===== src/rtl/wm8731_pkg.sv =====
// Shared definitions for the WM8731 2-wire control responder:
// device addresses, FSM state encoding and codec register map.
package wm8731_pkg;

   localparam logic [6:0] WM_DEV_ADDR_CSB0 = 7'h1A;
   localparam logic [6:0] WM_DEV_ADDR_CSB1 = 7'h1B;

   localparam logic [6:0] WM_REG_LLINE  = 7'h00;
   localparam logic [6:0] WM_REG_RLINE  = 7'h01;
   localparam logic [6:0] WM_REG_LHP    = 7'h02;
   localparam logic [6:0] WM_REG_RHP    = 7'h03;
   localparam logic [6:0] WM_REG_APATH  = 7'h04;
   localparam logic [6:0] WM_REG_DPATH  = 7'h05;
   localparam logic [6:0] WM_REG_PWR    = 7'h06;
   localparam logic [6:0] WM_REG_IFACE  = 7'h07;
   localparam logic [6:0] WM_REG_SRATE  = 7'h08;
   localparam logic [6:0] WM_REG_ACTIVE = 7'h09;
   localparam logic [6:0] WM_REG_RESET  = 7'h0F;

   typedef enum logic [2:0] {
      IDLE,
      DEV,
      ACK1,
      HI,
      ACK2,
      LO,
      ACK3,
      WAIT_STOP
   } state_t;

endpackage


===== src/rtl/wm8731_edge_sync.sv =====
// Multi-stage synchronizer plus history register for one bus pin.
// Reset value is the idle-high bus level so release never fakes an edge.
module wm8731_edge_sync #(
   parameter int STAGES = 2
) (
   input  logic clk,
   input  logic reset,
   input  logic din,
   output logic level,
   output logic rise,
   output logic fall
);

   logic [STAGES-1:0] sync_q;
   logic              hist;

   always_ff @(posedge clk or negedge reset) begin
      if (!reset) begin
         sync_q <= '1;
         hist   <= 1'b1;
      end else begin
         sync_q <= {sync_q[STAGES-2:0], din};
         hist   <= sync_q[STAGES-1];
      end
   end

   assign level = sync_q[STAGES-1];
   assign rise  = level & ~hist;
   assign fall  = ~level & hist;

endmodule


===== src/rtl/wm8731_ctrl_responder.sv =====
// WM8731 2-wire control responder: decodes 24-bit write frames,
// drives ACKs and reports each accepted register write.
module wm8731_ctrl_responder
   import wm8731_pkg::*;
#(
   parameter logic [6:0] DEV_ADDR    = WM_DEV_ADDR_CSB0,
   parameter int         SYNC_STAGES = 2
) (
   input  logic       clk,
   input  logic       reset,
   input  logic       sclk,
   input  logic       sdin,
   output logic       sdin_oe,
   output logic [6:0] reg_addr,
   output logic [8:0] reg_data,
   output logic       wr_valid,
   output logic       busy,
   output logic       frame_err
);

   logic   sclk_s, sclk_rise, sclk_fall;
   logic   sdin_s, sdin_rise, sdin_fall;
   logic   start_det, stop_det, last_bit;
   logic   commit_pend, clean_stop;
   logic [3:0] bit_cnt;
   logic [7:0] shift, hi_byte, byte_in;
   state_t state;

   wm8731_edge_sync #(.STAGES(SYNC_STAGES)) u_sclk_sync (
      .clk(clk), .reset(reset), .din(sclk),
      .level(sclk_s), .rise(sclk_rise), .fall(sclk_fall)
   );

   wm8731_edge_sync #(.STAGES(SYNC_STAGES)) u_sdin_sync (
      .clk(clk), .reset(reset), .din(sdin),
      .level(sdin_s), .rise(sdin_rise), .fall(sdin_fall)
   );

   // An sclk edge in the same sample masks any sdin transition.
   assign start_det = sdin_fall & sclk_s & ~(sclk_rise | sclk_fall);
   assign stop_det  = sdin_rise & sclk_s & ~(sclk_rise | sclk_fall);
   assign byte_in   = {shift[6:0], sdin_s};
   assign last_bit  = (bit_cnt == 4'd7);

   always_ff @(posedge clk or negedge reset) begin
      if (!reset) begin
         state       <= IDLE;
         bit_cnt     <= 4'd0;
         shift       <= 8'd0;
         hi_byte     <= 8'd0;
         commit_pend <= 1'b0;
         clean_stop  <= 1'b0;
         sdin_oe     <= 1'b0;
         reg_addr    <= 7'd0;
         reg_data    <= 9'd0;
         wr_valid    <= 1'b0;
         busy        <= 1'b0;
         frame_err   <= 1'b0;
      end else begin
         wr_valid  <= 1'b0;
         frame_err <= 1'b0;

         // The write lands one cycle after the last data bit, whatever the bus does next.
         if (commit_pend) begin
            commit_pend <= 1'b0;
            reg_addr    <= hi_byte[7:1];
            reg_data    <= {hi_byte[0], shift};
            wr_valid    <= 1'b1;
         end

         if (stop_det) begin
            if (state != IDLE && !clean_stop)
               frame_err <= 1'b1;
            state   <= IDLE;
            busy    <= 1'b0;
            sdin_oe <= 1'b0;
         end else if (start_det) begin
            if (((state == DEV || state == HI || state == LO) && bit_cnt != 4'd0)
                || state == ACK1 || state == ACK2)
               frame_err <= 1'b1;
            state      <= DEV;
            busy       <= 1'b1;
            sdin_oe    <= 1'b0;
            bit_cnt    <= 4'd0;
            clean_stop <= 1'b0;
         end else begin
            case (state)
               DEV, HI, LO: begin
                  if (sclk_rise) begin
                     shift   <= byte_in;
                     bit_cnt <= last_bit ? 4'd0 : bit_cnt + 4'd1;
                     if (last_bit) begin
                        if (state == DEV) begin
                           if (byte_in == {DEV_ADDR, 1'b0})
                              state <= ACK1;
                           else begin
                              state      <= WAIT_STOP;
                              clean_stop <= 1'b1;
                           end
                        end else if (state == HI) begin
                           hi_byte <= byte_in;
                           state   <= ACK2;
                        end else begin
                           commit_pend <= 1'b1;
                           clean_stop  <= 1'b1;
                           state       <= ACK3;
                        end
                     end
                  end
               end
               // First falling edge ends bit 8 and starts the ACK; the second ends the ACK clock.
               ACK1, ACK2, ACK3: begin
                  if (sclk_fall) begin
                     if (!sdin_oe)
                        sdin_oe <= 1'b1;
                     else begin
                        sdin_oe <= 1'b0;
                        bit_cnt <= 4'd0;
                        case (state)
                           ACK1:    state <= HI;
                           ACK2:    state <= LO;
                           default: state <= WAIT_STOP;
                        endcase
                     end
                  end
               end
               default: ;
            endcase
         end
      end
   end

endmodule


===== config.mk =====
export PLATFORM = asap7
export DESIGN_NAME = wm8731_ctrl_responder
export DESIGN_NICKNAME = d
export VERILOG_FILES = /design/src/rtl/wm8731_pkg.sv /design/src/rtl/wm8731_edge_sync.sv /design/src/rtl/wm8731_ctrl_responder.sv
export SDC_FILE = /design/constraint.sdc
export NUM_CORES = 1
export LEC_CHECK = 0
export BUFFER_PORTS_ARGS = -buffer_cell BUFx2_ASAP7_75t_R
export CORE_MARGIN = 1
export CORE_UTILIZATION = 30
export CORNER = TC
export CTS_BUF_LIST = BUFx16f_ASAP7_75t_R
export CTS_CLUSTER_DIAMETER = 8
export DETAILED_ROUTE_END_ITERATION = 8
export GPL_TIMING_DRIVEN = 0
export HOLD_SLACK_MARGIN = 12.0
export PLACE_DENSITY = 0.51
export SYNTH_ARGS = -nofsm -noshare
export SYNTH_HDL_FRONTEND = slang
export SYNTH_SLANG_ARGS = --single-unit

===== constraint.sdc =====
# times in ps, capacitances in fF
create_clock -name clk -period 360 [get_ports clk]
set_input_delay 18 -clock clk [delete_from_list [all_inputs] [get_ports clk]]
set_output_delay 18 -clock clk [all_outputs]
set_load 5 [all_outputs]

Word-level counts from Yosys, hierarchy flattened
Cells that the tools add are included.
- bits in registers: 51
- output and inout bits: 20
- $add $sub $neg: 1
- equal/unequal tests: 17
- muxes and demuxes: 43
- bitwise operators: 17
- reductions and logical operators: 25
- operators by type and width (kind ; number):
    2-to-1 mux 1 bit ; 26
    2-to-1 mux 3 bit ; 8
    2-to-1 mux 4 bit ; 5
    != test 4 bit, second input constant ; 4
    != test 3 bit, second input constant ; 5
    case mux 3 bit (2 select lines) ; 2
    nonzero test 3 bit ; 4
    AND reduction 5 bit ; 2
    == test 3 bit, second input constant ; 3
    bitwise AND 1 bit ; 8
    == test 8 x 6 -> 1 bit, second input constant ; 1
    inverter 1 bit ; 8
    case mux 4 bit (2 select lines) ; 1
    nonzero test 2 bit ; 4
    nonzero test 4 bit ; 2
    AND reduction 7 bit ; 1
    == test 3 x 2 -> 1 bit, second input constant ; 2
    AND reduction 6 bit ; 1
    OR reduction 3 bit ; 2
    adder 4 x 1 -> 4 bit, second input constant ; 1
    == test 4 x 3 -> 1 bit, second input constant ; 1
    logical OR 1 bit ; 4
    AND reduction 4 bit ; 1
    == test 3 x 1 -> 1 bit, second input constant ; 1
    other kinds (5) ; 6

Longest topological paths before layout
Gate-level depths: netlist of run 1.
- depth after elaboration: 9
- depth in mapped cells: 7
- mapped depth without buffers: 5

Hierarchy
From an unflattened synthesis of run 1, not the netlist that was laid out.
- cell total of the unflattened synthesis: 226
- area total of the unflattened synthesis: 34.992 um^2
- modules (own cells, without submodules) (module ; instances ; cells an instance ; area each (um^2) ; seq. area each (um^2)):
    wm8731_ctrl_responder ; 1 ; 210 ; 31.901 ; 17.059
    wm8731_edge_sync ; 2 ; 8 ; 1.545 ; 1.137

Least setup slack after synthesis of run 1
Ideal clock, no wire load.
- path type: register to register
- start: reg bit_cnt[1]
- end: reg hi_byte[6]
- library setup time: 18.8 ps
- arrival: 259.3 ps
- setup slack: 81.9 ps
- stages on the path, launching flop included: 7
- buffers on the path: 1
- path through: DFFASRHQNx1 > OR2x2 > OR5x2 > OR2x2 > BUFx3 > NAND2x1 > OA21x2
- cells in the longest elaborated chain, start to end: 2
- ends and longest elaborated chain (item ; RTL line ; source):
    start: declaration ; wm8731_ctrl_responder.sv:25 ; logic [3:0] bit_cnt;
    start signal: assignment ; wm8731_ctrl_responder.sv:91 ; bit_cnt <= last_bit ? 4'd0 : bit_cnt + 4'd1;
    == test 4 x 3 -> 1 bit ; wm8731_ctrl_responder.sv:43 ; assign last_bit = (bit_cnt == 4'd7);
    AND reduction 7 bit (no line) ; -- ;
    end signal: assignment ; wm8731_ctrl_responder.sv:101 ; hi_byte <= byte_in;
    end: declaration ; wm8731_ctrl_responder.sv:26 ; logic [7:0] shift, hi_byte, byte_in;
No other way between the ends.
A chain may end at the register's enable or synchronous reset.

Worst setup path after layout of run 1
- start: reg bit_cnt[1]
- end: reg hi_byte[5]
The elaborated chain is that of the path after synthesis.

==> impl_metrics.tcl, run 1 <==
set metrics [dict create \
    leakage_uw 0.03118 \
    tightestPinTransition_ps 242.7 \
    slew_headroom_pct 24.15 \
    ys_types 30 \
    dr.pass1.iters 3 \
    syn2layout_area_growth_pct 24.04 \
    cts.sink_count 51 \
    vias_per_cell 5.573 \
    fin_total_pwr_uw 606.8 \
    fin_util_pct 37.74 \
    initial_core_util_pct 30.42 \
    drc 0 \
    grt_pass1_vias 2198 \
    cp.arrival_ps 321 \
    hold_path.class "in -> async" \
    drt_iter0_markers 34 \
    cp_num_buf_inv 1 \
    yosysTopAreaCellShare_pct 54.21 \
    fin_crit_sh_pct 82.65 \
    status "finished clean" \
    slowest_stage "DFFASRHQNx1" \
    seq_area_frac_synth_pct 54.21 \
    routed_wirelength_um 611 \
    drv_cap 0 \
    io_buffers 23 \
    cp.required_ps 383 \
    synth_top_cell_by_area "DFFASRHQNx1" \
    cp_cell_sequence "OR2x2 -> OR5x2 -> OR2x2 -> BUFx3 -> NAND2x1 -> OA21x2" \
    ys_ff_latch 51 \
    synth.area.top_cells "DFFASRHQNx1 (54%), OA21x2 (9.7%), NAND2x1 (7.6%), INVx1 (4.8%), AO21x1 (2.2%)" \
    netlist_area_um2 35.66 \
    path_clk_slew_ps 13 \
    final-setup-viol-count 0 \
    hpwl_um 431.6 \
    ctsRootBufferMaster "BUFx16f" \
    cts_max_path_buffers 2 \
    path_delay_family "simple AND/OR/NAND/NOR gates" \
    worst_setup_path_start_kind "flop" \
    ctsResizeCount 0 \
    dpl.cell_count 391 \
    hold_viol_final 0 \
    setup_tns_ps 0 \
    insertedDiodeCount 0 \
    critPathKind "reg -> reg" \
    syn_avg_cell_area_um2 0.1498 \
    insertion_delay_ps 42 \
    peakVddDrop_v 0.004201 \
    track_usage_pct 4.646 \
    slowest_delay_ps 78 \
    crit_start "bit_cnt[1]$_DFFE_PN0P_" \
    rows 40 \
    cts_tree "done" \
    place_congestion 0.4884 \
    grt_pass1_wl_um 1000 \
    io_pins 24 \
    die_y_um 12.90 \
    synth_cells 238 \
    postCtsHoldBufs 6 \
    num_vias 2257 \
    nets 328 \
    wl_per_cell_um 1.509 \
    grt-ovfl-total 0 \
    worst-path-max-fanout 7 \
    ys_warn_count 1 \
    cp-end-kind "flop" \
    grt_setup_unrepaired "false" \
    die_x_um 12.90 \
    power_density_nw_per_um2 13720 \
    grt_max_degree 52 \
    crit_top_cell "OR2x2" \
    max_freq_mhz 3361 \
    layout_min_cycle_time_ps 297.5 \
    ant_nets 0 \
    cts_setup_buffers 0 \
    numCtsBuffers 5 \
    core_region_area_um2 117.2 \
    clock_skew_ps 2.986 \
    dieArea_um2 166.5 \
    r2r-start "bit_cnt[1]$_DFFE_PN0P_" \
    slew_viol_final 0 \
    drive_above_1_share_pct 30.46 \
    cts_htree_levels 2 \
    stdcell_count 405 \
]
==> worst register-to-register path: cells and delay by family, from the launching register on <==
family | cells | stage delay, ps
compound gates | 1 | 23
flops | 1 | 78
simple gates | 4 | 154
buf+inv | 1 | 25
==> cell usage in the layout, fill, tap and decap left out, types with 2 or more instances in the layout <==
cell type,instances
OA21x2,34
NOR2x1,9
AND2x2,6
OAI21x1,4
OR3x1,7
AOI21x1,5
AO21x1,9
NAND2x1,31
OR2x2,4
DFFASRHQNx1,51
BUFx16f,5
OA221x2,2
AND4x1,5
AND3x1,6
TIEHIx1,51
AO32x1,2
BUFx2,37
INVx1,39
OR4x1,2
AND5x1,2
==> synthesized netlist by cell type (all sizes together) <==
cell type / count
DFFASRHQN: 51
INV: 40
OA21: 34
NAND2: 31
BUF: 10
AO21: 9
NOR2: 9
AND2: 7
OR3: 7
AND3: 6
AND4: 5
AOI21: 5
OAI21: 4
OR2: 4
AND5: 2
AO32: 2
OA221: 2
OR4: 2
AO22: 1
AOI211: 1
NAND3: 1
OA211: 1
OA31: 1
OR5: 1
TIEHI: 1
XNOR2: 1
==> worst paths after layout <==
check	endpoint	slack [ps]	depth (start not counted)
worst min register to register	u_sclk_sync.sync_q[1]$_DFF_PN1_	46	1
worst max-delay path	hi_byte[5]$_DFFE_PN0P_	62	6
max in group asynchronous	u_sclk_sync.hist$_DFF_PN1_	231	1
min in group clk	u_sclk_sync.sync_q[0]$_DFF_PN1_	28	4
worst max register to register	hi_byte[5]$_DFFE_PN0P_	62	6
worst min-delay path	reg_addr[5]$_DFFE_PN0P_	20	1
==> stage by stage <==
stage / instance area, um2 / hold WS, ps / worst slack (ps)
after floorplan: 37.85 / -8.668 / 81.89
final: 44.24 / 20.09 / 62.47
after CTS: 44.24 / 26.93 / 63.30
after global placement: 41.86 / 23.45 / 67.25
after global routing: 44.24 / 26.01 / 55.26
after detailed placement: 41.86 / 23.51 / 68.64
==> flip-flops by register name, indices dropped and copies added (netlist names) <==
name,flops
bit_cnt,4
busy,1
clean_stop,1
commit_pend,1
frame_err,1
hi_byte,8
reg_addr,7
reg_data,9
sdin_oe,1
shift,8
state,3
u_sclk_sync.hist,1
u_sclk_sync.sync_q,2
u_sdin_sync.hist,1
u_sdin_sync.sync_q,2
wr_valid,1
==> logic make-up after synthesis <==
logic type | count (synthesis) | share of synthesized area (%)
and+or+nand+nor | 75 | 19.34
xor gates and xnor gates | 1 | 0.4497
buffers and inverters | 50 | 7.236
AOI/OAI and AO/OA | 60 | 18.64
DFF | 51 | 54.21
other | 1 | 0.1226
==> where the power goes <==
group	leakage (uW)	switching (uW)	internal (uW)	total, uW
Clock	0.00299	71.2	102	173
Combinational	0.0201	118	100	219
Sequential	0.00810	34.9	180	215
==> per-layer routing <==
metal  routed length [um]  track usage, %
M2                    252           10.24
M3                    308           9.592
M4                     37           1.635
M5                     13           1.267
M6                      0               0
M7                      0               0
==> final cells by class <==
| cell class | count | area [um2] |
|---|---|---|
| fill | 601 | 72.99 |
| clock buffer | 5 | 1.604 |
| clock inverter | 3 | 0.3353 |
| timing repair buffer | 29 | 2.114 |
| buffer | 10 | 0.8165 |
| tap | 80 | 2.333 |
| tie | 51 | 2.231 |
| inverter | 40 | 1.764 |
| sequential | 51 | 19.33 |
| multi-input combinational | 136 | 13.71 |
Note: power is estimated with default switching activity, not from simulation.
==> run 2: changes to the inputs <==
- ABC_AREA: default -> 1
- clock period: 360 -> 296 ps (I/O delays scaled with it)
==> impl_metrics.tcl, run 2 <==
set metrics [dict create \
    status "finished clean" \
    synth_commonest_cells "DFFASRHQNx1 (51), INVx1 (40), NOR2x1 (33)" \
    ys_async_sr_fraction_pct 100.0 \
    vias_per_cell 5.398 \
    slowest_stage "DFFASRHQNx1" \
    num_vias 2305 \
    worst_setup_path_start_kind "flop" \
    regMostFlops "reg_data" \
    place_congestion 0.5425 \
    path_clk_slew_ps 13 \
    dieArea_um2 173.9 \
    grt_pass1_wl_um 1052 \
    core_region_area_um2 123.1 \
    setup_tns_ps 0 \
    top_layer_used "M5" \
    cts.sink_count 51 \
    die_y_um 13.19 \
    initial_core_util_pct 30.49 \
    synth_ff_type "DFFASRHQNx1" \
    multi_input_area_um2 14.96 \
    fin_crit_sh_pct 94.64 \
    yosysMostFrequentCell "DFFASRHQNx1" \
    tightestPinTransition_ps 244.9 \
    layout_common_cells "DFFASRHQNx1 (51), TIEHIx1 (51), INVx1 (40)" \
    yosysTopAreaCellShare_pct 51.50 \
    slew_viol_final 0 \
    slowest_delay_ps 91 \
    reg_top3 "reg_data x9, hi_byte x8, shift x8" \
    cts_max_path_buffers 2 \
    ys_ff_latch 51 \
    wl_m4_um 32 \
    max_freq_mhz 3570 \
    setup_ws_ps 15.88 \
    track_usage_pct 4.649 \
    dpl.cell_count 413 \
    drv_cap 0 \
    ys_warn_count 1 \
    grt-ovfl-total 0 \
    die_x_um 13.19 \
    wl_per_cell_um 1.405 \
    grt_setup_unrepaired "false" \
    ys_types 28 \
    peakVddDrop_v 0.005429 \
    cts_htree_levels 2 \
    netlist_area_um2 37.54 \
    grt_pass1_vias 2236 \
    ant_nets 0 \
    rows 41 \
    drt_iter0_markers 37 \
    pre_cts_ws_ps 15.42 \
    synth_top_cell_by_area "DFFASRHQNx1" \
    ctsRootBufferMaster "BUFx16f" \
    fill_cells 634 \
    drive_above_1_share_pct 22.61 \
    leakage_uw 0.03188 \
    syn_avg_cell_area_um2 0.1455 \
    numCtsBuffers 5 \
    cp.required_ps 317 \
    syn2layout_area_growth_pct 22.76 \
    cts_setup_buffers 0 \
    hold_viol_final 0 \
    hold_path.class "in -> async" \
    hpwl_um 455.9 \
    stdcell_count 427 \
    routed_wirelength_um 600 \
    worst_hold_slack_ps 11.16 \
    cp_cell_sequence "NOR2x2 -> NAND2x1 -> INVx1 -> AOI21x1 -> OAI21x1 -> NAND2x1" \
    grt_max_degree 52 \
    seq_area_frac_synth_pct 51.50 \
    wl_m2_um 259 \
    synth_cells 258 \
    cp-end-kind "flop" \
    critPathKind "reg -> reg" \
    slew_headroom_pct 23.47 \
    final-setup-viol-count 0 \
    dr.pass1.iters 3 \
    insertion_delay_ps 42 \
    nets 348 \
    regArea_um2 19.33 \
    insertedDiodeCount 0 \
    worst-path-max-fanout 5 \
    io_pins 24 \
    clock_skew_ps 3.780 \
    io_buffers 23 \
    wl_m3_um 297 \
    synth.area.top_cells "DFFASRHQNx1 (51%), NOR2x1 (7.7%), AO21x1 (6.3%), NAND2x1 (6.3%), INVx1 (4.7%)" \
    drc 0 \
    ctsResizeCount 0 \
    largest_reg_flops 9 \
    layout_min_cycle_time_ps 280.1 \
    cts_tree "done" \
    power_density_nw_per_um2 14760 \
    crit_top_cell "NAND2x1" \
    cp.arrival_ps 302 \
]
-- run 2: cell count changes after synthesis, moves of 3 or more --
cell	delta
OR2x2	-3
NAND3x1	+4
OA21x2	-25
BUFx2	-4
NOR2x1	+24
OAI21x1	+5
INVx2	+5
NAND2x1	-4
AO21x1	+18
AND4x1	-5
NOR2x2	+3
AOI21x1	+6
-- run 2: critical path, delay by kind of cell (launching register included) --
family	cells	cell delay, ps
AND/OR/NAND/NOR	3	93
buffers and inverters	1	29
flip-flops	1	91
AO/OA/AOI/OAI	2	44
-- run 2: repair_timing --
action,in CTS,in global routing
hold endpoints to repair,2,0
hold buffers,6,0
endpoints found under the setup margin,0,0
-- run 2: path summary, 6_finish.rpt --
kind	start	end	slack (ps)	cells past startpoint
worst max-delay path	u_sclk_sync.sync_q[1]$_DFF_PN1_	state[2]$_DFFE_PN0P_	16	6
worst min-delay path	reset	wr_valid$_DFF_PN0_	11	1
worst max register to register	u_sclk_sync.sync_q[1]$_DFF_PN1_	state[2]$_DFFE_PN0P_	16	6
worst min register to register	u_sdin_sync.sync_q[0]$_DFF_PN1_	u_sdin_sync.sync_q[1]$_DFF_PN1_	46	1
max in group asynchronous	reset	u_sclk_sync.sync_q[1]$_DFF_PN1_	171	1
min in group clk	sclk	u_sclk_sync.sync_q[0]$_DFF_PN1_	25	4
-- run 2: report_power, final --
part	switching [uW]	internal, uW	leakage (uW)
registers	39.6	179	0.00771
clock network	81.3	122	0.00284
logic	161	97.7	0.0213
-- run 2: kinds of logic after synthesis --
logic type | after synthesis | synth area share, %
simple gates | 90 | 23.42
compound gates | 59 | 16.00
buf+inv | 56 | 8.544
flops | 51 | 51.50
other cells | 1 | 0.1165
xor+xnor | 1 | 0.4272
-- run 2: per-layer routing --
layer | vias to the layer above | GRT usage [%]
M1 | 916 | -
M2 | 1297 | 10.72
M3 | 74 | 9.506
M4 | 18 | 1.356
M5 | 0 | 1.125
M6 | 0 | 0
M7 | - | 0
-- run 2: layout make-up --
cell class	instances	area share (%)
buffer	7	1.835
sequential	51	41.95
multi-input combinational	150	32.46
inverter	49	5.125
tap	82	5.188
timing repair buffer	29	4.587
tie	51	4.840
clock inverter	3	0.5378
clock buffer	5	3.480
-- run 2: stage by stage --
stage	total power [uW]	cell area, um2	utilization [%]
finish	680.3	46.09	37.43
global route	710.7	46.09	37.43
CTS	687.6	46.09	37.43
detailed placement	480.9	43.80	35.57
global placement	480.6	43.80	35.57
floorplan	446.0	39.73	-
==> run 3: changes to the inputs <==
- GPL_TIMING_DRIVEN: 0 -> default
- PLACE_DENSITY: 0.51 -> 0.5
- clock period: 296 -> 230 ps (I/O delays scaled with it)
==> impl_metrics.tcl, run 3 (synthesized netlist as in run 2, its figures left out) <==
set metrics [dict create \
    hpwl_um 507.6 \
    syn2layout_area_growth_pct 36.27 \
    leakage_uw 0.03930 \
    reg2reg_slack_ps -16 \
    drv_cap 0 \
    clock_skew_ps 3.365 \
    dieArea_um2 173.9 \
    r2r-start "state[2]$_DFFE_PN0P_" \
    stdcell_count 474 \
    die_y_um 13.19 \
    cts_tree "done" \
    cts_htree_levels 2 \
    largest_reg_flops 9 \
    io_buffers 23 \
    wl_m3_um 337 \
    place_area_um2 47.20 \
    final-setup-viol-count 19 \
    num_vias 2479 \
    nets 395 \
    critPathKind "reg -> reg" \
    cp-end-kind "flop" \
    ant_nets 0 \
    grt_max_degree 34 \
    wl_m4_um 34 \
    worst-path-max-fanout 3 \
    numCtsBuffers 5 \
    track_usage_pct 4.989 \
    layout_min_cycle_time_ps 245.7 \
    drive_above_1_share_pct 35.20 \
    slew_viol_final 0 \
    status "finished, violations left" \
    worst_setup_path_start_kind "flop" \
    ctsRootBufferMaster "BUFx16f" \
    grt_pass1_vias 2304 \
    cp.arrival_ps 269 \
    ff2ff_path_depth 7 \
    path_clk_slew_ps 13 \
    vias_per_cell 5.230 \
    top_layer_used "M5" \
    drt_iter0_markers 53 \
    cts.sink_count 51 \
    die_x_um 13.19 \
    grt_pass1_wl_um 1111 \
    io_pins 24 \
    wl_per_cell_um 1.441 \
    insertedDiodeCount 0 \
    violations "negative setup slack" \
    dr.pass1.iters 5 \
    finalInstanceArea_um2 51.16 \
    insertion_delay_ps 42 \
    power_density_nw_per_um2 19460 \
    reg_top3 "reg_data x9, hi_byte x8, shift x8" \
    hold_path.class "in -> async" \
    grt_setup_unrepaired "true" \
    drc 0 \
    initial_core_util_pct 30.49 \
    peakVddDrop_v 0.005992 \
    layout_common_cells "DFFASRHQNx1 (51), TIEHIx1 (51), BUFx3 (44)" \
    slew_headroom_pct 78.80 \
    cp.required_ps 253 \
    grt-ovfl-total 0 \
    fin_crit_sh_pct 106.8 \
    pre_cts_ws_ps -21.37 \
    max_freq_mhz 4070 \
    place_congestion 0.5041 \
    cts_max_path_buffers 2 \
    core_region_area_um2 123.1 \
    worst_hold_slack_ps 12.47 \
    routed_wirelength_um 683 \
    crit_start "state[2]$_DFFE_PN0P_" \
    timing.rr.end "bit_cnt[2]$_DFFE_PN0P_" \
    hold_viol_final 0 \
    rows 41 \
    dpl.cell_count 449 \
    regMostFlops "reg_data" \
    tightestPinTransition_ps 67.82 \
    wl_m2_um 295 \
    setup_ws_ps -15.70 \
]
[run 3: timing repair]
action / 4_1_cts / 5_1_grt
hold endpoints to repair: 17 / 0
setup buffers: 3 / 3
resized for setup: 2 / 13
hold buffers: 9 / 0
pin swaps: 9 / 5
cloned: 0 / 2
endpoints found under the setup margin: 16 / 21
[run 3: how the worst max path moves through the flow]
stage                        endpoint  slack (ps)  cells after the start
6_report       bit_cnt[2]$_DFFE_PN0P_         -16                      7
5_1_grt        bit_cnt[1]$_DFFE_PN0P_         -25                      8
4_1_cts        bit_cnt[2]$_DFFE_PN0P_         -16                      7
3_5_place_dp   bit_cnt[3]$_DFFE_PN0P_         -21                      6
3_3_place_gp   bit_cnt[3]$_DFFE_PN0P_         -18                      6
2_1_floorplan  hi_byte[6]$_DFFE_PN0P_         -29                      8
[run 3: cell type report]
cell class,instances,area (um2)
Multi-Input combinational cell,151,15.92
Fill cell,644,71.98
Clock inverter,3,0.2479
Tap cell,82,2.391
Sequential cell,51,19.33
Clock buffer,5,1.604
Tie cell,51,2.231
Inverter,49,2.377
Timing Repair Buffer,82,7.057
[run 3: per-stage QoR]
stage / power (uW) / TNS (ps) / util [%]
finish: 995.5 / -158.9 / 41.55
floorplan: 579.3 / -365.9 / -
detailed placement: 708.8 / -231.9 / 38.33
global placement: 707.4 / -191.3 / 38.33
global route: 1035 / -335.4 / 41.55
CTS: 984.2 / -87.89 / 40.65
[run 3: power breakdown]
group | internal, uW | leakage (uW) | switching (uW) | total, uW
logic | 214 | 0.0288 | 260 | 474
clock network | 157 | 0.00284 | 106 | 262
registers | 230 | 0.00771 | 28.7 | 259
total | 601 | 0.0393 | 395 | 995
[run 3: metal layers]
layer	up-vias	global-route usage (%)
M7	-	0
M6	0	0
M5	0	1.734
M4	20	1.017
M3	85	10.15
M2	1363	11.51
M1	1011	-
[run 3: critical path, stage by stage (launching register included)]
cell and delay, ps:
DFFASRHQNx1 65, BUFx3 28, AOI21x1 23, INVx2 19, AOI21x1 28, NOR2x1 20, AO21x1 28, NAND2x1 13
